The PDK used here is ASAP7 with modified .lib files: the timing, capacitance and power values were changed, while the .lef, .gds and wire RC files are unchanged. All results below are for the modified .lib, and differ from what the original PDK gives.

`src/rtl/uart_tx_param.sv`:
```
// uart_tx_param: parametrised UART transmitter with a one-deep holding register.
//
// Frame: start bit (0), DATA_BITS data bits (LSB or MSB first), optional
// parity bit (odd/even), STOP_BITS stop bits (1). Each bit lasts CLKS_PER_BIT
// clocks. When a word is already held at the end of the last stop bit, the
// next start bit follows immediately, so back-to-back frames have no idle gap.
//
// Ports:
//   clk          system clock
//   rst          asynchronous active-high reset
//   tx_data      word to transmit (DATA_BITS wide)
//   tx_valid     tx_data valid
//   tx_ready     holding register empty; accept = tx_valid && tx_ready at posedge
//   tx_out       serial line, idle high (registered)
//   busy         high while the transmitter is not idle (registered)
//   done         one-cycle pulse during the final cycle of the last stop bit
//   parity_en_o  constant, high when a parity bit is sent
//
// state  | meaning
// IDLE   | line high, waiting for a held word
// START  | sending the start bit (0)
// DATA   | sending data bits from the shifter
// PARITY | sending the parity bit
// STOP   | sending stop bit(s) (1)

module uart_tx_param #(
    parameter int DATA_BITS    = 8,
    parameter int PARITY_MODE  = 0,
    parameter int STOP_BITS    = 1,
    parameter int CLKS_PER_BIT = 16,
    parameter int LSB_FIRST    = 1
) (
    input  logic                 clk,
    input  logic                 rst,
    input  logic [DATA_BITS-1:0] tx_data,
    input  logic                 tx_valid,
    output logic                 tx_ready,
    output logic                 tx_out,
    output logic                 busy,
    output logic                 done,
    output logic                 parity_en_o
);

    localparam int TW = (CLKS_PER_BIT > 2) ? $clog2(CLKS_PER_BIT) : 1;
    localparam logic [TW-1:0] T_RELOAD = TW'(CLKS_PER_BIT - 1);

    if (DATA_BITS < 5 || DATA_BITS > 9) begin : g_bad_data_bits
        $error("uart_tx_param: DATA_BITS must be 5..9");
    end
    if (PARITY_MODE < 0 || PARITY_MODE > 2) begin : g_bad_parity
        $error("uart_tx_param: PARITY_MODE must be 0, 1 or 2");
    end
    if (STOP_BITS < 1 || STOP_BITS > 2) begin : g_bad_stop
        $error("uart_tx_param: STOP_BITS must be 1 or 2");
    end
    if (CLKS_PER_BIT < 2) begin : g_bad_cpb
        $error("uart_tx_param: CLKS_PER_BIT must be >= 2");
    end

    typedef enum logic [2:0] {
        S_IDLE   = 3'd0,
        S_START  = 3'd1,
        S_DATA   = 3'd2,
        S_PARITY = 3'd3,
        S_STOP   = 3'd4
    } state_t;

    state_t               state, state_nxt;
    logic [TW-1:0]        timer, timer_nxt;
    logic [3:0]           bit_cnt, bit_cnt_nxt;
    logic [DATA_BITS-1:0] shifter, shifter_nxt;
    logic                 par_bit, par_nxt;
    logic [DATA_BITS-1:0] hold;
    logic                 hold_full, hold_full_nxt;
    logic                 tx_out_nxt, done_nxt;
    logic                 expired, load, shift, accept;

    assign parity_en_o = (PARITY_MODE != 0);
    assign expired     = (timer == '0);
    assign accept      = tx_valid && !hold_full;

    always_comb begin
        state_nxt   = state;
        timer_nxt   = expired ? '0 : timer - 1'b1;
        bit_cnt_nxt = bit_cnt;
        load        = 1'b0;
        shift       = 1'b0;
        case (state)
            S_IDLE: begin
                if (hold_full) begin
                    state_nxt = S_START;
                    load      = 1'b1;
                    timer_nxt = T_RELOAD;
                end
            end
            S_START: begin
                if (expired) begin
                    state_nxt   = S_DATA;
                    bit_cnt_nxt = '0;
                    timer_nxt   = T_RELOAD;
                end
            end
            S_DATA: begin
                if (expired) begin
                    shift     = 1'b1;
                    timer_nxt = T_RELOAD;
                    if (bit_cnt == 4'(DATA_BITS - 1)) begin
                        state_nxt   = (PARITY_MODE != 0) ? S_PARITY : S_STOP;
                        bit_cnt_nxt = '0;
                    end else begin
                        bit_cnt_nxt = bit_cnt + 1'b1;
                    end
                end
            end
            S_PARITY: begin
                if (expired) begin
                    state_nxt   = S_STOP;
                    bit_cnt_nxt = '0;
                    timer_nxt   = T_RELOAD;
                end
            end
            S_STOP: begin
                if (expired) begin
                    if (bit_cnt == 4'(STOP_BITS - 1)) begin
                        if (hold_full) begin
                            state_nxt = S_START;
                            load      = 1'b1;
                            timer_nxt = T_RELOAD;
                        end else begin
                            state_nxt = S_IDLE;
                        end
                        bit_cnt_nxt = '0;
                    end else begin
                        bit_cnt_nxt = bit_cnt + 1'b1;
                        timer_nxt   = T_RELOAD;
                    end
                end
            end
            default: begin
                state_nxt   = S_IDLE;
                timer_nxt   = '0;
                bit_cnt_nxt = '0;
            end
        endcase
    end

    // Shifter, parity and the registered line value are all derived from the
    // next state so that tx_out changes on the same edge as the state.
    always_comb begin
        shifter_nxt = shifter;
        par_nxt     = par_bit;
        if (load) begin
            shifter_nxt = hold;
            par_nxt     = (^hold) ^ (PARITY_MODE == 1);
        end else if (shift) begin
            if (LSB_FIRST != 0) shifter_nxt = {1'b0, shifter[DATA_BITS-1:1]};
            else                shifter_nxt = {shifter[DATA_BITS-2:0], 1'b0};
        end

        hold_full_nxt = hold_full;
        if (load)   hold_full_nxt = 1'b0;
        if (accept) hold_full_nxt = 1'b1;

        case (state_nxt)
            S_START:  tx_out_nxt = 1'b0;
            S_DATA:   tx_out_nxt = (LSB_FIRST != 0) ? shifter_nxt[0] : shifter_nxt[DATA_BITS-1];
            S_PARITY: tx_out_nxt = par_nxt;
            default:  tx_out_nxt = 1'b1;
        endcase

        // High during the final clock of the last stop bit.
        done_nxt = (state_nxt == S_STOP) && (timer_nxt == '0) &&
                   (bit_cnt_nxt == 4'(STOP_BITS - 1));
    end

    always_ff @(posedge clk or posedge rst) begin
        if (rst) begin
            state     <= S_IDLE;
            timer     <= '0;
            bit_cnt   <= '0;
            shifter   <= '0;
            par_bit   <= 1'b0;
            hold      <= '0;
            hold_full <= 1'b0;
            tx_ready  <= 1'b1;
            tx_out    <= 1'b1;
            busy      <= 1'b0;
            done      <= 1'b0;
        end else begin
            state     <= state_nxt;
            timer     <= timer_nxt;
            bit_cnt   <= bit_cnt_nxt;
            shifter   <= shifter_nxt;
            par_bit   <= par_nxt;
            if (accept) hold <= tx_data;
            hold_full <= hold_full_nxt;
            tx_ready  <= !hold_full_nxt;
            tx_out    <= tx_out_nxt;
            busy      <= (state_nxt != S_IDLE);
            done      <= done_nxt;
        end
    end

endmodule

```
`config.mk`:
```
export PLATFORM = asap7
export DESIGN_NAME = uart_tx_param
export DESIGN_NICKNAME = d
export VERILOG_FILES = /design/src/rtl/uart_tx_param.sv
export SDC_FILE = /design/constraint.sdc
export NUM_CORES = 1
export LEC_CHECK = 0
export CAP_MARGIN = 20
export CORE_UTILIZATION = 40
export CORNER = WC
export DETAILED_ROUTE_END_ITERATION = 7
export DONT_BUFFER_PORTS = 1
export GPL_ROUTABILITY_DRIVEN = 0
export PLACE_DENSITY = 0.63
export REMOVE_ABC_BUFFERS = 1
export SETUP_SLACK_MARGIN = 20.0
export SYNTH_ARGS = -nofsm -noshare
export SYNTH_HDL_FRONTEND = slang
export SYNTH_SLANG_ARGS = --single-unit
export WC_NLDM_LIB_FILES = /design/modified/asap7sc7p5t_AO_RVT_SS_nldm_211120.lib /design/modified/asap7sc7p5t_INVBUF_RVT_SS_nldm_220122.lib /design/modified/asap7sc7p5t_OA_RVT_SS_nldm_211120.lib /design/modified/asap7sc7p5t_SIMPLE_RVT_SS_nldm_211120.lib /design/modified/asap7sc7p5t_SEQ_RVT_SS_nldm_220123.lib
```
`constraint.sdc`:
```
# times in ps, capacitances in fF
create_clock -name clk -period 660 [get_ports clk]
set_clock_uncertainty 5 [all_clocks]
set_input_delay 0 -clock clk [delete_from_list [all_inputs] [get_ports clk]]
set_output_delay 0 -clock clk [all_outputs]
set_load 1 [all_outputs]
```
`asap7_excerpts/config.mk`:
```
# Some lines of asap7/config.mk
# The design's config.mk overrides what is set with ?=.
export DONT_USE_CELLS          = *x1p*_ASAP7* *xp*_ASAP7*
export DONT_USE_CELLS          += SDF* ICG*
export PLACE_DENSITY ?= 0.60
export MIN_ROUTING_LAYER       ?= M2
export MIN_CLK_ROUTING_LAYER   ?= M4
export MAX_ROUTING_LAYER       ?= M7
```
`asap7_excerpts/tech.lef`:
```
# Some lines of asap7/lef/asap7_tech_1x_201209.lef
LAYER M1
  TYPE ROUTING ;
  DIRECTION VERTICAL ;
  PITCH 0.036 ;
  WIDTH 0.018 ;
END M1
LAYER M2
  TYPE ROUTING ;
  DIRECTION HORIZONTAL ;
  WIDTH 0.018 ;
  PITCH 0.045 0.036 ;
END M2
LAYER M3
  TYPE ROUTING ;
  DIRECTION VERTICAL ;
  PITCH 0.036 ;
  WIDTH 0.018 ;
END M3
LAYER M4
  TYPE ROUTING ;
  DIRECTION HORIZONTAL ;
  PITCH 0.048 ;
  WIDTH 0.024 ;
END M4
LAYER M5
  TYPE ROUTING ;
  DIRECTION VERTICAL ;
  PITCH 0.048 ;
  WIDTH 0.024 ;
END M5
LAYER M6
  TYPE ROUTING ;
  DIRECTION HORIZONTAL ;
  PITCH 0.064 ;
  WIDTH 0.032 ;
END M6
LAYER M7
  TYPE ROUTING ;
  DIRECTION VERTICAL ;
  PITCH 0.064 ;
  WIDTH 0.032 ;
  TYPE ROUTING ;
  DIRECTION VERTICAL ;
END M7
# Some lines of asap7/lef/asap7sc7p5t_28_R_1x_220121a.lef
SITE asap7sc7p5t
  CLASS CORE ;
  SIZE 0.054 BY 0.270 ;
END asap7sc7p5t
```
`asap7_excerpts/setRC.tcl`:
```
# Some lines of asap7/setRC.tcl
# Resistance in kohm and capacitance in fF, per um of wire. Final timing uses extracted values instead.
set_layer_rc -layer M2 -resistance 4.62311E-02 -capacitance 1.84542E-01
set_layer_rc -layer M3 -resistance 3.63251E-02 -capacitance 1.53955E-01
set_layer_rc -layer M4 -resistance 2.03083E-02 -capacitance 1.89434E-01
set_layer_rc -layer M5 -resistance 1.93005E-02 -capacitance 1.71593E-01
set_layer_rc -layer M6 -resistance 1.18619E-02 -capacitance 1.76146E-01
set_layer_rc -layer M7 -resistance 1.25311E-02 -capacitance 1.47030E-01
set_wire_rc -signal -resistance 3.23151E-02 -capacitance 1.73323E-01
set_wire_rc -clock -resistance 5.13971E-02 -capacitance 1.44549E-01
```
`asap7_excerpts/modified/cells.lib`:
```
/* modified .lib (not the original values) */
/* Excerpt of the modified library that the flow read. Cells: for some kinds of gate, the type with
   the most instances after synthesis of run 1. It also covers part of the worst setup path after
   synthesis of run 1. Some of that path's arcs have their delay table, with only the index points
   near the path's slews and loads. Of an arc's conditions, only those that set its delay on the
   path are kept. Further tables are examples, with their first few index points only. Units and
   nominal conditions, the same in each file, are given once. Other cells, attributes and tables are
   omitted. */
/* /design/modified/asap7sc7p5t_AO_RVT_SS_nldm_211120.lib (modified) */
library (asap7sc7p5t_AO_RVT_SS_nldm_211120) {
  delay_model : table_lookup;
  capacitive_load_unit (1,ff);
  leakage_power_unit : "1pW";
  time_unit : "1ps";
  voltage_unit : "1V";
  nom_voltage : 0.63;
  lu_table_template (delay_template_7x7_x1) {
    variable_1 : input_net_transition;
    variable_2 : total_output_net_capacitance;
  }
  cell (AO21x1_ASAP7_75t_R) {
    area : 0.08748;
    leakage_power () {
      value : 1340.28;
    }
    pin (Y) {
      direction : output;
      function : "(A1 * A2) + (B)";
      max_capacitance : 46.08;
      timing () {
        related_pin : "A1";
        timing_sense : positive_unate;
        timing_type : combinational;
        cell_rise (delay_template_7x7_x1) {
          index_1 ("5, 10, 20");
          index_2 ("0.72, 1.44, 2.88");
          values ( \
            "17.9072, 21.7177, 28.7382", \
            "18.8236, 22.6364, 29.6558", \
            "20.5959, 24.3838, 31.4056" \
          );
        }
      }
    }
    pin (A1) {
      direction : input;
      capacitance : 0.596827;
    }
    pin (A2) {
      direction : input;
      capacitance : 0.612772;
    }
    pin (B) {
      direction : input;
      capacitance : 0.613804;
    }
  }
}
/* /design/modified/asap7sc7p5t_INVBUF_RVT_SS_nldm_220122.lib (modified) */
library (asap7sc7p5t_INVBUF_RVT_SS_nldm_211120) {
  lu_table_template (delay_template_7x7_x1) {
    variable_1 : input_net_transition;
    variable_2 : total_output_net_capacitance;
  }
  cell (BUFx2_ASAP7_75t_R) {
    area : 0.0729;
    leakage_power () {
      value : 1169.26;
    }
    pin (Y) {
      direction : output;
      function : "A";
      max_capacitance : 92.16;
      timing () {
        related_pin : "A";
        timing_sense : positive_unate;
        timing_type : combinational;
        cell_rise (delay_template_7x7_x1) {
          index_1 ("5, 10, 20");
          index_2 ("1.44, 2.88");
          values ( \
            "22.2105, 27.0314", \
            "23.9368, 28.7793", \
            "27.2063, 32.0051" \
          );
        }
      }
    }
    pin (A) {
      direction : input;
      capacitance : 0.552085;
    }
  }
  cell (INVx1_ASAP7_75t_R) {
    area : 0.04374;
    leakage_power () {
      value : 502.082;
    }
    pin (Y) {
      direction : output;
      function : "!A";
      max_capacitance : 46.08;
      timing () {
        related_pin : "A";
        timing_sense : negative_unate;
        timing_type : combinational;
        cell_rise (delay_template_7x7_x1) {
          index_1 ("5, 10");
          index_2 ("0.72, 1.44");
          values ( \
            "9.43923, 13.8921", \
            "11.1202, 15.6038" \
          );
        }
      }
    }
    pin (A) {
      direction : input;
      capacitance : 0.729245;
    }
  }
}
/* /design/modified/asap7sc7p5t_OA_RVT_SS_nldm_211120.lib (modified) */
library (asap7sc7p5t_OA_RVT_SS_nldm_211120) {
  lu_table_template (delay_template_7x7_x1) {
    variable_1 : input_net_transition;
    variable_2 : total_output_net_capacitance;
  }
  power_lut_template (power_template_7x7_x1) {
    variable_1 : input_transition_time;
    variable_2 : total_output_net_capacitance;
  }
  cell (OA211x2_ASAP7_75t_R) {
    area : 0.11664;
    pin (Y) {
      direction : output;
      function : "(A1 * B * C) + (A2 * B * C)";
      max_capacitance : 92.16;
      timing () {
        related_pin : "A1";
        timing_sense : positive_unate;
        timing_type : combinational;
        cell_rise (delay_template_7x7_x1) {
          index_1 ("20, 40, 80, 160");
          index_2 ("1.44, 2.88");
          values ( \
            "57.3685, 66.2459", \
            "66.0117, 74.7948", \
            "80.8077, 89.7441", \
            "101.034, 110.224" \
          );
        }
      }
      timing () {
        related_pin : "B";
        timing_sense : positive_unate;
        timing_type : combinational;
        when : "(A1 * !A2 * C)";
        cell_rise (delay_template_7x7_x1) {
          index_1 ("80, 160");
          index_2 ("1.44, 2.88");
          values ( \
            "77.437, 86.3911", \
            "94.535, 103.837" \
          );
        }
      }
    }
    pin (A1) {
      direction : input;
      capacitance : 0.529446;
    }
    pin (A2) {
      direction : input;
      capacitance : 0.563242;
    }
    pin (B) {
      direction : input;
      capacitance : 0.426982;
    }
    pin (C) {
      direction : input;
      capacitance : 0.438933;
    }
  }
  cell (OA21x2_ASAP7_75t_R) {
    area : 0.10206;
    leakage_power () {
      value : 1697.06;
    }
    pin (Y) {
      direction : output;
      function : "(A1 * B) + (A2 * B)";
      max_capacitance : 92.16;
      internal_power () {
        related_pin : "B";
        when : "(!A1 * A2)";
        rise_power (power_template_7x7_x1) {
          index_1 ("5, 10, 20");
          index_2 ("1.44, 2.88, 5.76");
          values ( \
            "0.0770862, 0.0804726, 0.0836276", \
            "0.0760077, 0.0792747, 0.0824841", \
            "0.074186, 0.0771445, 0.0803494" \
          );
        }
      }
    }
    pin (A1) {
      direction : input;
      capacitance : 0.600216;
    }
    pin (A2) {
      direction : input;
      capacitance : 0.635221;
    }
    pin (B) {
      direction : input;
      capacitance : 0.621981;
    }
  }
}
/* /design/modified/asap7sc7p5t_SIMPLE_RVT_SS_nldm_211120.lib (modified) */
library (asap7sc7p5t_SIMPLE_RVT_SS_nldm_211120) {
  lu_table_template (delay_template_7x7_x1) {
    variable_1 : input_net_transition;
    variable_2 : total_output_net_capacitance;
  }
  power_lut_template (power_template_7x7_x1) {
    variable_1 : input_transition_time;
    variable_2 : total_output_net_capacitance;
  }
  cell (AND2x2_ASAP7_75t_R) {
    area : 0.08748;
    leakage_power () {
      value : 1016.31;
    }
    pin (Y) {
      direction : output;
      function : "(A * B)";
      max_capacitance : 92.16;
    }
    pin (A) {
      direction : input;
      capacitance : 0.528045;
    }
    pin (B) {
      direction : input;
      capacitance : 0.578658;
    }
  }
  cell (AND4x1_ASAP7_75t_R) {
    area : 0.10206;
    pin (Y) {
      direction : output;
      function : "(A * B * C * D)";
      max_capacitance : 46.08;
      timing () {
        related_pin : "A";
        timing_sense : positive_unate;
        timing_type : combinational;
        cell_rise (delay_template_7x7_x1) {
          index_1 ("20, 40, 80");
          index_2 ("2.88, 5.76, 11.52");
          values ( \
            "64.2564, 85.1939, 125.117", \
            "70.2735, 91.3105, 131.24", \
            "81.1968, 102.329, 142.3" \
          );
        }
      }
    }
    pin (A) {
      direction : input;
      capacitance : 0.652612;
    }
    pin (B) {
      direction : input;
      capacitance : 0.60291;
    }
    pin (C) {
      direction : input;
      capacitance : 0.598625;
    }
    pin (D) {
      direction : input;
      capacitance : 0.621248;
    }
  }
  cell (AND5x1_ASAP7_75t_R) {
    area : 0.11664;
    pin (Y) {
      direction : output;
      function : "(A * B * C * D * E)";
      max_capacitance : 368.64;
      timing () {
        related_pin : "E";
        timing_sense : positive_unate;
        timing_type : combinational;
        cell_rise (delay_template_7x7_x1) {
          index_1 ("10, 20, 40");
          index_2 ("5.76, 11.52");
          values ( \
            "99.3984, 139.808", \
            "101.501, 141.93", \
            "104.982, 145.422" \
          );
        }
      }
    }
    pin (A) {
      direction : input;
      capacitance : 0.567608;
    }
    pin (B) {
      direction : input;
      capacitance : 0.511041;
    }
    pin (C) {
      direction : input;
      capacitance : 0.509479;
    }
    pin (D) {
      direction : input;
      capacitance : 0.509139;
    }
    pin (E) {
      direction : input;
      capacitance : 0.554003;
    }
  }
  cell (AND5x2_ASAP7_75t_R) {
    area : 0.2916;
    pin (Y) {
      direction : output;
      function : "(A * B * C * D * E)";
      max_capacitance : 368.64;
      timing () {
        related_pin : "E";
        timing_sense : positive_unate;
        timing_type : combinational;
        cell_rise (delay_template_7x7_x1) {
          index_1 ("20, 40");
          index_2 ("5.76, 11.52");
          values ( \
            "82.7397, 104.892", \
            "86.9217, 109.016" \
          );
        }
      }
    }
    pin (A) {
      direction : input;
      capacitance : 1.09836;
    }
    pin (B) {
      direction : input;
      capacitance : 1.04442;
    }
    pin (C) {
      direction : input;
      capacitance : 1.07653;
    }
    pin (D) {
      direction : input;
      capacitance : 1.04074;
    }
    pin (E) {
      direction : input;
      capacitance : 1.02432;
    }
  }
  cell (MAJx2_ASAP7_75t_R) {
    area : 0.13122;
    leakage_power () {
      value : 1345.33;
    }
    pin (Y) {
      direction : output;
      function : "(A * B) + (A * C) + (B * C)";
      max_capacitance : 92.16;
      timing () {
        related_pin : "A";
        timing_sense : positive_unate;
        timing_type : combinational;
        cell_rise (delay_template_7x7_x1) {
          index_1 ("5, 10, 20");
          index_2 ("1.44, 2.88, 5.76");
          values ( \
            "28.2219, 33.4636, 42.5406", \
            "29.5795, 34.8066, 43.8946", \
            "32.4249, 37.6405, 46.7113" \
          );
        }
      }
    }
    pin (A) {
      direction : input;
      capacitance : 0.767114;
    }
    pin (B) {
      direction : input;
      capacitance : 1.4438;
    }
    pin (C) {
      direction : input;
      capacitance : 1.21802;
    }
  }
  cell (NAND2x1_ASAP7_75t_R) {
    area : 0.08748;
    leakage_power () {
      value : 836.318;
    }
    pin (Y) {
      direction : output;
      function : "(!A) + (!B)";
      max_capacitance : 46.08;
      timing () {
        related_pin : "A";
        timing_sense : negative_unate;
        timing_type : combinational;
        cell_rise (delay_template_7x7_x1) {
          index_1 ("5, 10, 20");
          index_2 ("0.72, 1.44, 2.88");
          values ( \
            "14.1904, 18.69, 27.4996", \
            "15.7491, 20.2874, 29.1335", \
            "19.1029, 23.6136, 32.46" \
          );
        }
      }
      internal_power () {
        related_pin : "B";
        rise_power (power_template_7x7_x1) {
          index_1 ("5, 10");
          index_2 ("0.72, 1.44, 2.88");
          values ( \
            "0.0898037, 0.0926127, 0.094656", \
            "0.0861155, 0.0896326, 0.0920686" \
          );
        }
      }
    }
    pin (A) {
      direction : input;
      capacitance : 1.23936;
    }
    pin (B) {
      direction : input;
      capacitance : 1.23875;
    }
  }
  cell (NOR2x1_ASAP7_75t_R) {
    area : 0.08748;
    leakage_power () {
      value : 689.79;
    }
    pin (Y) {
      direction : output;
      function : "(!A * !B)";
      max_capacitance : 46.08;
      timing () {
        related_pin : "A";
        timing_sense : negative_unate;
        timing_type : combinational;
        cell_rise (delay_template_7x7_x1) {
          index_1 ("5, 10, 20");
          index_2 ("0.72, 1.44");
          values ( \
            "16.0364, 21.384", \
            "17.9133, 23.3006", \
            "21.1625, 26.5901" \
          );
        }
      }
    }
    pin (A) {
      direction : input;
      capacitance : 1.04363;
    }
    pin (B) {
      direction : input;
      capacitance : 1.06078;
    }
  }
  cell (OR3x1_ASAP7_75t_R) {
    area : 0.08748;
    leakage_power () {
      value : 564.818;
    }
    pin (Y) {
      direction : output;
      function : "(A) + (B) + (C)";
      max_capacitance : 46.08;
      timing () {
        related_pin : "A";
        timing_sense : positive_unate;
        timing_type : combinational;
        cell_rise (delay_template_7x7_x1) {
          index_1 ("5, 10");
          index_2 ("0.72, 1.44");
          values ( \
            "24.8335, 31.1247", \
            "27.0848, 33.407" \
          );
        }
      }
    }
    pin (A) {
      direction : input;
      capacitance : 0.565654;
    }
    pin (B) {
      direction : input;
      capacitance : 0.52623;
    }
    pin (C) {
      direction : input;
      capacitance : 0.526767;
    }
  }
  cell (TIEHIx1_ASAP7_75t_R) {
    area : 0.04374;
    leakage_power () {
      value : 0.959242;
    }
    pin (H) {
      direction : output;
      function : "1";
    }
  }
  cell (XNOR2x2_ASAP7_75t_R) {
    area : 0.16038;
    leakage_power () {
      value : 2722.37;
    }
    pin (Y) {
      direction : output;
      function : "(A * B) + (!A * !B)";
      max_capacitance : 92.16;
      timing () {
        related_pin : "A";
        timing_sense : positive_unate;
        timing_type : combinational;
        when : "B";
        cell_rise (delay_template_7x7_x1) {
          index_1 ("5, 10, 20");
          index_2 ("1.44, 2.88");
          values ( \
            "25.4585, 30.1568", \
            "26.515, 31.215", \
            "28.5974, 33.2888" \
          );
        }
      }
    }
    pin (A) {
      direction : input;
      capacitance : 1.236;
    }
    pin (B) {
      direction : input;
      capacitance : 1.17654;
    }
  }
}
/* /design/modified/asap7sc7p5t_SEQ_RVT_SS_nldm_220123.lib (modified) */
library (asap7sc7p5t_SEQ_RVT_SS_nldm_220123) {
  lu_table_template (delay_template_7x7) {
    variable_1 : input_net_transition;
    variable_2 : total_output_net_capacitance;
  }
  power_lut_template (passive_power_template_7x1) {
    variable_1 : input_transition_time;
  }
  cell (DFFASRHQNx1_ASAP7_75t_R) {
    area : 0.37908;
    leakage_power () {
      value : 1561.71;
    }
    pin (QN) {
      direction : output;
      function : "IQN";
      max_capacitance : 46.08;
      timing () {
        related_pin : "CLK";
        timing_sense : non_unate;
        timing_type : rising_edge;
        cell_rise (delay_template_7x7) {
          index_1 ("5, 10");
          index_2 ("2.88, 5.76");
          values ( \
            "84.4112, 103.825", \
            "86.0232, 105.436" \
          );
        }
      }
    }
    pin (CLK) {
      direction : input;
      capacitance : 0.455681;
      internal_power () {
        when : "(!D * !RESETN * !SETN * !QN)";
        rise_power (passive_power_template_7x1) {
          index_1 ("5, 10");
          values ( \
            "0.193164, 0.191733" \
          );
        }
      }
    }
    pin (D) {
      direction : input;
      capacitance : 0.554202;
    }
    pin (RESETN) {
      direction : input;
      capacitance : 0.739226;
    }
    pin (SETN) {
      direction : input;
      capacitance : 1.07773;
    }
    ff (IQN,IQNN) {
      clear : "!SETN";
      clocked_on : "CLK";
      next_state : "!D";
      preset : "!RESETN";
    }
  }
}
```
# results with the modified .lib
# Word-level counts from Yosys, hierarchy flattened
# Cells that the tools add are included.
# op_classes
n_eq_ne,9
multipliers,0
n_shift,0
addsub,2
div,0
bitwise_logic,0
n_mux,33
magnitude_cmp,0
reduce_logical,15
# op_table
cell,n
4-bit 2-to-1 mux,10
3-bit 2-to-1 mux,7
4-bit zero test,4
8-bit 2-to-1 mux,2
4-bit one-hot mux with 4 select lines,1
3-bit one-hot mux with 5 select lines,1
3-bit by 2-bit equality test with 1-bit output (second input constant),4
4-bit one-hot mux with 3 select lines,1
1-bit 2-to-1 mux,9
8-bit parity,1
3-bit by 1-bit equality test with 1-bit output (second input constant),2
3-bit equality test (second input constant),2
4-bit by 1-bit adder with 4-bit output (second input constant),1
4-bit by 3-bit equality test with 1-bit output (second input constant),1
4-bit by 1-bit subtractor with 4-bit output (second input constant),1
1-bit logical AND,3
3-bit zero test,1
1-bit one-hot mux with 3 select lines,1
3-bit nonzero test,1
3-bit OR reduction,1
1-bit zero test,2
1-bit one-hot mux with 2 select lines,1
2-bit nonzero test,1
2-bit OR reduction,1
# word_totals
regBits,33
rom_bits,0
output_inout_bits,5
input_bits,11
mem_bits_rw,0
wordCells,71
latch_bits,0
n_memories,0

# Logic depth before layout (Yosys ltp)
# Gate-level depths: netlist of run 1.
# depth
depth_word,9
depth_mapped,9
depth_no_buf,6

# Worst setup path before layout of run 1
# OpenSTA, ideal clock, no wires.
# synth_path
path_kind,reg-to-reg
from,reg bit_cnt[3]
to,reg done
n_path_buf,0
path_stages_with_launch,6
arrival_ps,469.1
slack_ps,154.2
required_time_ps,623.3
setup_ps,31.7
path_cell_list,DFFASRHQNx1 > AND4x1 > OA211x2 > OA211x2 > AND5x1 > AND5x2
# synth_between
elab_chain_len,7
# synth_rtl
element,line,rtl
"start, declared",70,"logic [3:0] bit_cnt, bit_cnt_nxt;"
"start signal, assigned",192,bit_cnt <= bit_cnt_nxt;
"parallel branches: the longest is 6 deep, another holds 4-bit by 1-bit adder with 4-bit output",--,
1-bit logical AND *,172,done_nxt = (state_nxt == S_STOP) && (timer_nxt == '0) &&
via done_nxt,75,"logic tx_out_nxt, done_nxt;"
"end signal, assigned",200,done <= done_nxt;
"end, declared",40,"output logic done,"
# Mark *: on every way through the listed nets, which the timed path passes.
# A chain may end at the register's enable or synchronous reset.

# Final worst setup path of run 1
# layout_path
from,reg timer[3]
to,reg done
# layout_between
elab_chain_len,9
# layout_rtl
element,line,rtl
"start, declared",69,"logic [TW-1:0] timer, timer_nxt;"
"start signal, assigned",191,timer <= timer_nxt;
4-bit by 1-bit subtractor with 4-bit output or 4-bit zero test (tied branches),"84, 79",
4-bit 2-to-1 mux,84,timer_nxt = expired ? '0 : timer - 1'b1;
4-bit 2-to-1 mux,"90, 125",
4-bit 2-to-1 mux,124,if (bit_cnt == 4'(STOP_BITS - 1)) begin
4-bit 2-to-1 mux,123,if (expired) begin
4-bit one-hot mux with 3 select lines,88,case (state)
4-bit zero test,172,
1-bit logical AND,172,
1-bit logical AND *,172,
via done_nxt,75,
# The timed path passes the listed nets; every way through them passes the cells marked *.

# The excerpt's cells in the synthesized netlist of run 1
# synth_cell_usage
lib_cell,n,area_um2
DFFASRHQNx1,33,12.510
INVx1,32,1.400
NAND2x1,20,1.750
OA21x2,14,1.429
AO21x1,14,1.225
AND2x2,12,1.050
BUFx2,9,0.656
XNOR2x2,8,1.283
OA211x2,5,0.583
OR3x1,5,0.437
AND4x1,4,0.408
NOR2x1,4,0.350
AND5x1,3,0.350
AND5x2,1,0.292
MAJx2,1,0.131
TIEHIx1,1,0.044
other types (20),48,6.371
total,214,30.268

# Worst setup path after synthesis of run 1, arc by arc
# OpenSTA, ideal clock, no wires.
# synth_path_start
path_kind,reg-to-reg
launch_clock_arrival_ps,0.0
# synth_arcs
lib_cell,pins,edge_in_out,in_slew_ps,load_cap_fF,arc_delay_ps,t_out_ps
DFFASRHQNx1,CLK to QN,rise to rise,0.0,4.69,95.0,95.0
AND4x1,A to Y,rise to rise,75.3,4.53,92.0,187.0
OA211x2,B to Y,rise to rise,80.9,2.76,85.8,272.9
OA211x2,A1 to Y,rise to rise,44.6,0.55,62.3,335.2
AND5x1,E to Y,rise to rise,22.8,1.02,68.7,403.9
AND5x2,E to Y,rise to rise,31.7,0.55,65.2,469.1
# synth_capture
arrival_ps,469.1
required_time_ps,623.3
slack_ps,154.2

# results with the modified .lib
==> qor.yml, run 1 <==
grt_max_degree: 32
finalHoldViolations: 0
critPathCaptureType: "flop"
ys_seq_area_share_pct: 41.3
vias_per_cell: 6.03
dr_total_vias: 2061
wl_per_cell_um: 1.53
ctsHoldBuffers: 33
postCtsSetupBuffers: 0
first_pass_iters: 4
cts_sinks: 33
initial_core_util_pct: 41.9
finalCritPeriodShare_pct: 86.4
drive_gt1_share_pct: 34.6
maxSlewHeadroom_pct: 19.4
fin_util_pct: 49.7
hp-start: "tx_valid"
grt_pass1_wl_um: 859
power.leakage_nw: 192
area_delta_synth_final_pct: 18.7
dieWidth_um: 10.7
core_area_um2: 72.3
max_cap_viol_count: 0
cts_tree: "built"
ys_seq_elements: 33
diodes: 0
detail-route-antenna-nets: 0
slowest_delay_ps: 125
syn_area_um2: 30.3
yosys_warnings: 1
drc: 0
seqCellArea_um2: 12.5
dp_hpwl_um: 371
power.density_nw_per_um2: 7070
die_area_um2: 114
drt-total-wl_um: 523
ctsResizeCount: 0
status: "finished, final reports clean"
ir_drop_uv: 1610
fillers: 371
syn_inst: 214
rsz0062_at_grt: "no"
final_nets: 290
io_pins: 16
slowest_stage: "AND4x2"
required_ps: 709
synthArstFlopShare_pct: 100
multi_input_area_um2: 15.0
cp-start-kind: "flop"
io_buffer_count: 0
cts_htree_levels: 2
die_h_um: 10.7
cts_root_buffer: "BUFx2"
path_max_fanout: 15
fmax_mhz: 1750
cp_data_arrival_time_ps: 619
clockBufferDepth: 2
path_clk_slew_ps: 52
grt-ovfl-total: 0
worstMarginPinSlew_ps: 258
synth_cell_types: 36
r2r-start: "timer[3]$_DFF_PP0_"
rows: 31
setup_violations: 0
path_cells: "AND4x2 -> NOR3x1 -> OA21x2 -> AOI211x1 -> AND5x1 -> AND5x2"
avgSynthCellArea_um2: 0.141
final-max-slew-violation-count: 0
fin_hold_ws_ps: 5.46
tns_ps: 0
critPathKind: "flop to flop"
critPathLaunch: "timer[3]$_DFF_PP0_"
cts_buffers: 5
hold_path.class: "input pin to flop"
clkLatencyLatePin_ps: 72
synth_area_leaders: "DFFASRHQNx1 (41%), NAND2x1 (5.8%), OA21x2 (4.7%)"
grt_util_all_layers_pct: 5.94
synthFlopType: "DFFASRHQNx1"
synth_top_area_cell: "DFFASRHQNx1"
fin_crit_ps: 570
synth_top_area_share_pct: 41.3
first_iter_violations: 51
grt_pass1_vias: 1917
-- metrics by stage --
stage,cells,instance area (um^2),worst slack [ps],power (W)
5_1_grt,342,35.9,70.9,0.000264
3_3_place_gp,301,32.7,97.5,0.000217
3_5_place_dp,301,32.7,89.6,0.000218
2_1_floorplan,232,30.4,62.1,0.000201
6_report,342,35.9,89.8,0.000254
4_1_cts,342,35.9,90.1,0.000255
-- cell families (layout without fill, tap and decap cells) --
logic type	after synthesis	count (layout)	share of synthesized area, %
simple gates	65	65	21.9
fa+ha+maj	1	1	0.434
other cells	2	34	0.289
xor+xnor	10	10	5.30
buf+inv	46	80	8.82
flops	33	33	41.3
compound gates	57	57	22.0
-- Yosys cell counts, types with 2 or more instances --
cell type    number
DFFASRHQNx1      33
INVx1            32
NAND2x1          20
AO21x1           14
OA21x2           14
AND2x2           12
BUFx2             9
XNOR2x2           8
AND3x1            7
OAI22x1           6
AOI21x1           5
OA211x2           5
OR3x1             5
AND4x1            4
NOR2x1            4
AND5x1            3
AOI211x1          3
AOI22x1           3
NAND3x1           3
NOR3x1            3
OAI21x1           3
BUFx4f            2
BUFx6f            2
XOR2x2            2
-- cell type report --
type,instances,area share (%)
multi-input cells,133,41.8
flip-flops and latches,33,34.8
repair buffers,40,8.12
well taps,62,5.03
tie cells,34,4.14
inverters,32,3.94
clock buffers,6,1.75
clock inverters,2,0.446
-- where the power goes --
part	switching [W]	internal [W]
logic	0.0000750	0.0000611
clock network	0.0000184	0.0000113
registers	0.0000215	0.0000666
-- layer usage --
layer  part of all wire, %  GRT usage [%]  wire, um
M2                      37           12.6       194
M3                      52           12.7       274
M4                     8.2           1.84        43
M5                     2.1           1.61        11
M6                       0              0         0
M7                       0              0         0
-- path summary, 6_finish.rpt --
| check | endpoint | slack, ps | depth (start not counted) |
|---|---|---|---|
| hold reg to reg | shifter[1]$_DFFE_PP0P_ | 85 | 2 |
| setup reg to reg | done$_DFF_PP0_ | 90 | 6 |
| min in group asynchronous | tx_out$_DFF_PP1_ | 12 | 6 |
| max in group asynchronous | busy$_DFF_PP0_ | 534 | 6 |
| setup / recovery | done$_DFF_PP0_ | 90 | 6 |
| hold / removal | tx_ready$_DFF_PP1_ | 5 | 5 |
-- sequential cells by signal (all words and copies together), names as in the netlist --
register / flops
bit_cnt: 4
busy: 1
done: 1
hold: 8
hold_full: 1
par_bit: 1
shifter: 8
state: 3
timer: 4
tx_out: 1
tx_ready: 1
-- critical path, delay by kind of cell, from the launching register on --
family           cells  cell delay, ps
AO/OA/AOI/OAI        2              95
AND/OR/NAND/NOR      4             340
flip-flops           1             111
-- cells in the final DEF, fill, tap and decap left out, types with 2 or more instances in the layout --
cell and instances:
BUFx2 45, DFFASRHQNx1 33, TIEHIx1 33, INVx1 31, NAND2x1 20, AO21x1 14, OA21x2 14, AND2x2 12
XNOR2x2 8, AND3x1 7, OAI22x1 6, OR3x1 5, AOI21x1 5, OA211x2 5, AND4x1 4, NOR2x1 4
NAND3x1 3, OAI21x1 3, NOR3x1 3, AOI22x1 3, AND5x1 3, AOI211x1 3, XOR2x2 2
Note: power is estimated with default switching activity, not from simulation.
==> inputs of run 2 (changes only) <==
--- a/config.mk
+++ b/config.mk
@@ -5,6 +5,8 @@
 export SDC_FILE = /design/constraint.sdc
 export NUM_CORES = 1
 export LEC_CHECK = 0
+export ABC_AREA = 1
+export ABC_CLOCK_PERIOD_IN_PS = 660
 export CAP_MARGIN = 20
 export CORE_UTILIZATION = 40
 export CORNER = WC
@@ -14,6 +16,7 @@
 export PLACE_DENSITY = 0.63
 export REMOVE_ABC_BUFFERS = 1
 export SETUP_SLACK_MARGIN = 20.0
+export SKIP_CTS_REPAIR_TIMING = 1
 export SYNTH_ARGS = -nofsm -noshare
 export SYNTH_HDL_FRONTEND = slang
 export SYNTH_SLANG_ARGS = --single-unit
# results with the modified .lib
==> run 2 against run 1 <==
- die area grew 0.32%
- critical path depth increased by 2
- register-to-register slack better by 110 ps
- sequential share of layout area about the same
- wire length is 3.3% lower
- non-clock buffer count shrank 8
- critical path type unchanged
- combinational power increased by 13%
- first-iteration DRC count fell by 39%
- global-route usage down 0.31 points
- largest power group unchanged
==> qor.yml, run 2 <==
status: "finished, final reports clean"
ys_seq_area_share_pct: 41.2
seqCellArea_um2: 12.5
first_pass_iters: 3
drc: 0
grt-ovfl-total: 0
syn_area_um2: 30.4
vias_per_cell: 5.81
holdPathEnd: "tx_ready$_DFF_PP1_"
area_delta_synth_final_pct: 18.1
dp_hpwl_um: 399
maxSlewHeadroom_pct: 53.1
multi_input_area_um2: 15.0
detail-route-antenna-nets: 0
synth_cell_types: 35
clkLatencyLatePin_ps: 70
io_buffer_count: 0
synth_top_area_cell: "DFFASRHQNx1"
clockBufferDepth: 2
cts_tree: "built"
fin_area_um2: 35.9
tns_ps: 0
m4_usage_pct: 1.37
finalHoldViolations: 0
grt_max_degree: 20
drive_gt1_share_pct: 30.3
grt_util_all_layers_pct: 5.63
yosys_warnings: 1
busiest_layer: "M2"
required_ps: 721
cts_buffers: 5
path_max_fanout: 12
final_nets: 294
netlist_top_cells_count: "INVx1 (37), DFFASRHQNx1 (33), AO21x1 (27)"
setup_violations: 0
finalCritPeriodShare_pct: 69.1
ys_seq_elements: 33
place_area_um2: 32.9
path_clk_slew_ps: 42
io_pins: 16
grt_pass1_wl_um: 809
mostFrequentLayoutCells: "BUFx2 (38), INVx1 (36), DFFASRHQNx1 (33), TIEHIx1 (33), AO21x1 (27)"
cts_htree_levels: 2
max_cap_viol_count: 0
hp-start: "tx_valid"
dieWidth_um: 10.7
hold_path.class: "input pin to flop"
layout.cells.most_common: "BUFx2"
grt_pass1_vias: 1725
critPathKind: "flop to flop"
rsz0062_at_grt: "no"
fin_util_pct: 49.6
rrSetupSlack_ps: 204
drt-total-wl_um: 506
power.leakage_nw: 211
synthArstFlopShare_pct: 100
rows: 31
die_h_um: 10.7
yosysMostFrequentCell: "INVx1"
r2r_end: "tx_out$_DFF_PP1_"
critPathCaptureType: "flop"
synth_top_area_share_pct: 41.2
core_area_um2: 72.3
worstMarginPinSlew_ps: 150
fin_crit_ps: 456
fmax_mhz: 2190
wl_per_cell_um: 1.46
fillers: 387
r2r-start: "hold_full$_DFF_PP0_"
die_area_um2: 115
ir_drop_uv: 1740
synth_area_leaders: "DFFASRHQNx1 (41%), AO21x1 (7.8%), AOI21x1 (5.4%)"
initial_core_util_pct: 42.0
power.density_nw_per_um2: 7320
final-max-slew-violation-count: 0
synthFlopType: "DFFASRHQNx1"
first_iter_violations: 31
cp-start-kind: "flop"
m2_usage_pct: 14.2
use_m3_pct: 10.0
syn_inst: 219
reg2reg_depth: 8
hold_depth: 3
biggestRegsByFlops: "hold x8, shifter x8"
cts_sinks: 33
cp_data_arrival_time_ps: 517
dr_total_vias: 2010
cts_root_buffer: "BUFx2"
diodes: 0
avgSynthCellArea_um2: 0.139
[run 2: cell count changes after synthesis, sizes merged, moves of 6 or more]
cell / previous run / this run
NOR2: 4 / 10
INV: 32 / 44
AO21: 14 / 32
OAI22: 6 / 0
AOI21: 5 / 14
XOR2: 2 / 9
OA21: 14 / 2
BUF: 14 / 7
XNOR2: 8 / 1
[run 2: stage by stage]
stage          hold WS (ps)  instances  setup WS [ps]  total power (W)
2_1_floorplan          4.10        244            244         0.000213
3_3_place_gp           1.94        307            211         0.000229
5_1_grt                4.07        346            185         0.000275
3_5_place_dp           2.63        307            207         0.000229
6_report               3.86        346            204         0.000263
4_1_cts               -84.6        315            202         0.000255
[run 2: worst max-delay path by stage]
stage | slack [ps] | cells after the start | end | startpoint
2_1_floorplan | 244 | 7 | done$_DFF_PP0_ | hold_full$_DFF_PP0_
5_1_grt | 185 | 8 | tx_out$_DFF_PP1_ | hold_full$_DFF_PP0_
4_1_cts | 202 | 8 | tx_out$_DFF_PP1_ | hold_full$_DFF_PP0_
6_report | 204 | 8 | tx_out$_DFF_PP1_ | hold_full$_DFF_PP0_
3_3_place_gp | 211 | 8 | tx_out$_DFF_PP1_ | hold_full$_DFF_PP0_
3_5_place_dp | 207 | 8 | tx_out$_DFF_PP1_ | hold_full$_DFF_PP0_
[run 2: layout make-up]
type                    instances  area share (%)
multi-input cells             133            41.8
well taps                      62            5.04
flip-flops and latches         33            34.9
inverters                      44            5.77
clock buffers                   7            1.71
repair buffers                 32            6.50
clock inverters                 1           0.203
tie cells                      34            4.14
[run 2: critical path, stage by stage, from the launching register on]
cell and delay, ps:
DFFASRHQNx1 142, INVx1 60, AND3x1 92, NAND2x1 38, INVx2 32, NOR2x1 24
AO21x2 32, AOI21x1 15, AOI21x1 11
[run 2: cells by family (layout without fill, tap and decap cells)]
group	count (synthesis)	in the layout	synth area share (%)
other cells	2	34	0.288
simple gates	58	58	20.3
compound gates	65	65	23.7
xor+xnor	10	10	5.28
flops	33	33	41.2
buf+inv	51	84	9.21
[run 2: report_power, final]
part | internal [W] | total (W) | switching, W
logic | 0.0000639 | 0.000154 | 0.0000899
clock network | 0.00000995 | 0.0000259 | 0.0000159
registers | 0.0000620 | 0.0000827 | 0.0000207
total | 0.000136 | 0.000263 | 0.000127
[run 2: routing by layer]
metal	vias up	routed length [um]
M1	805	-
M2	1100	217
M3	91	234
M4	14	37
M5	0	17
M6	0	0
M7	-	0
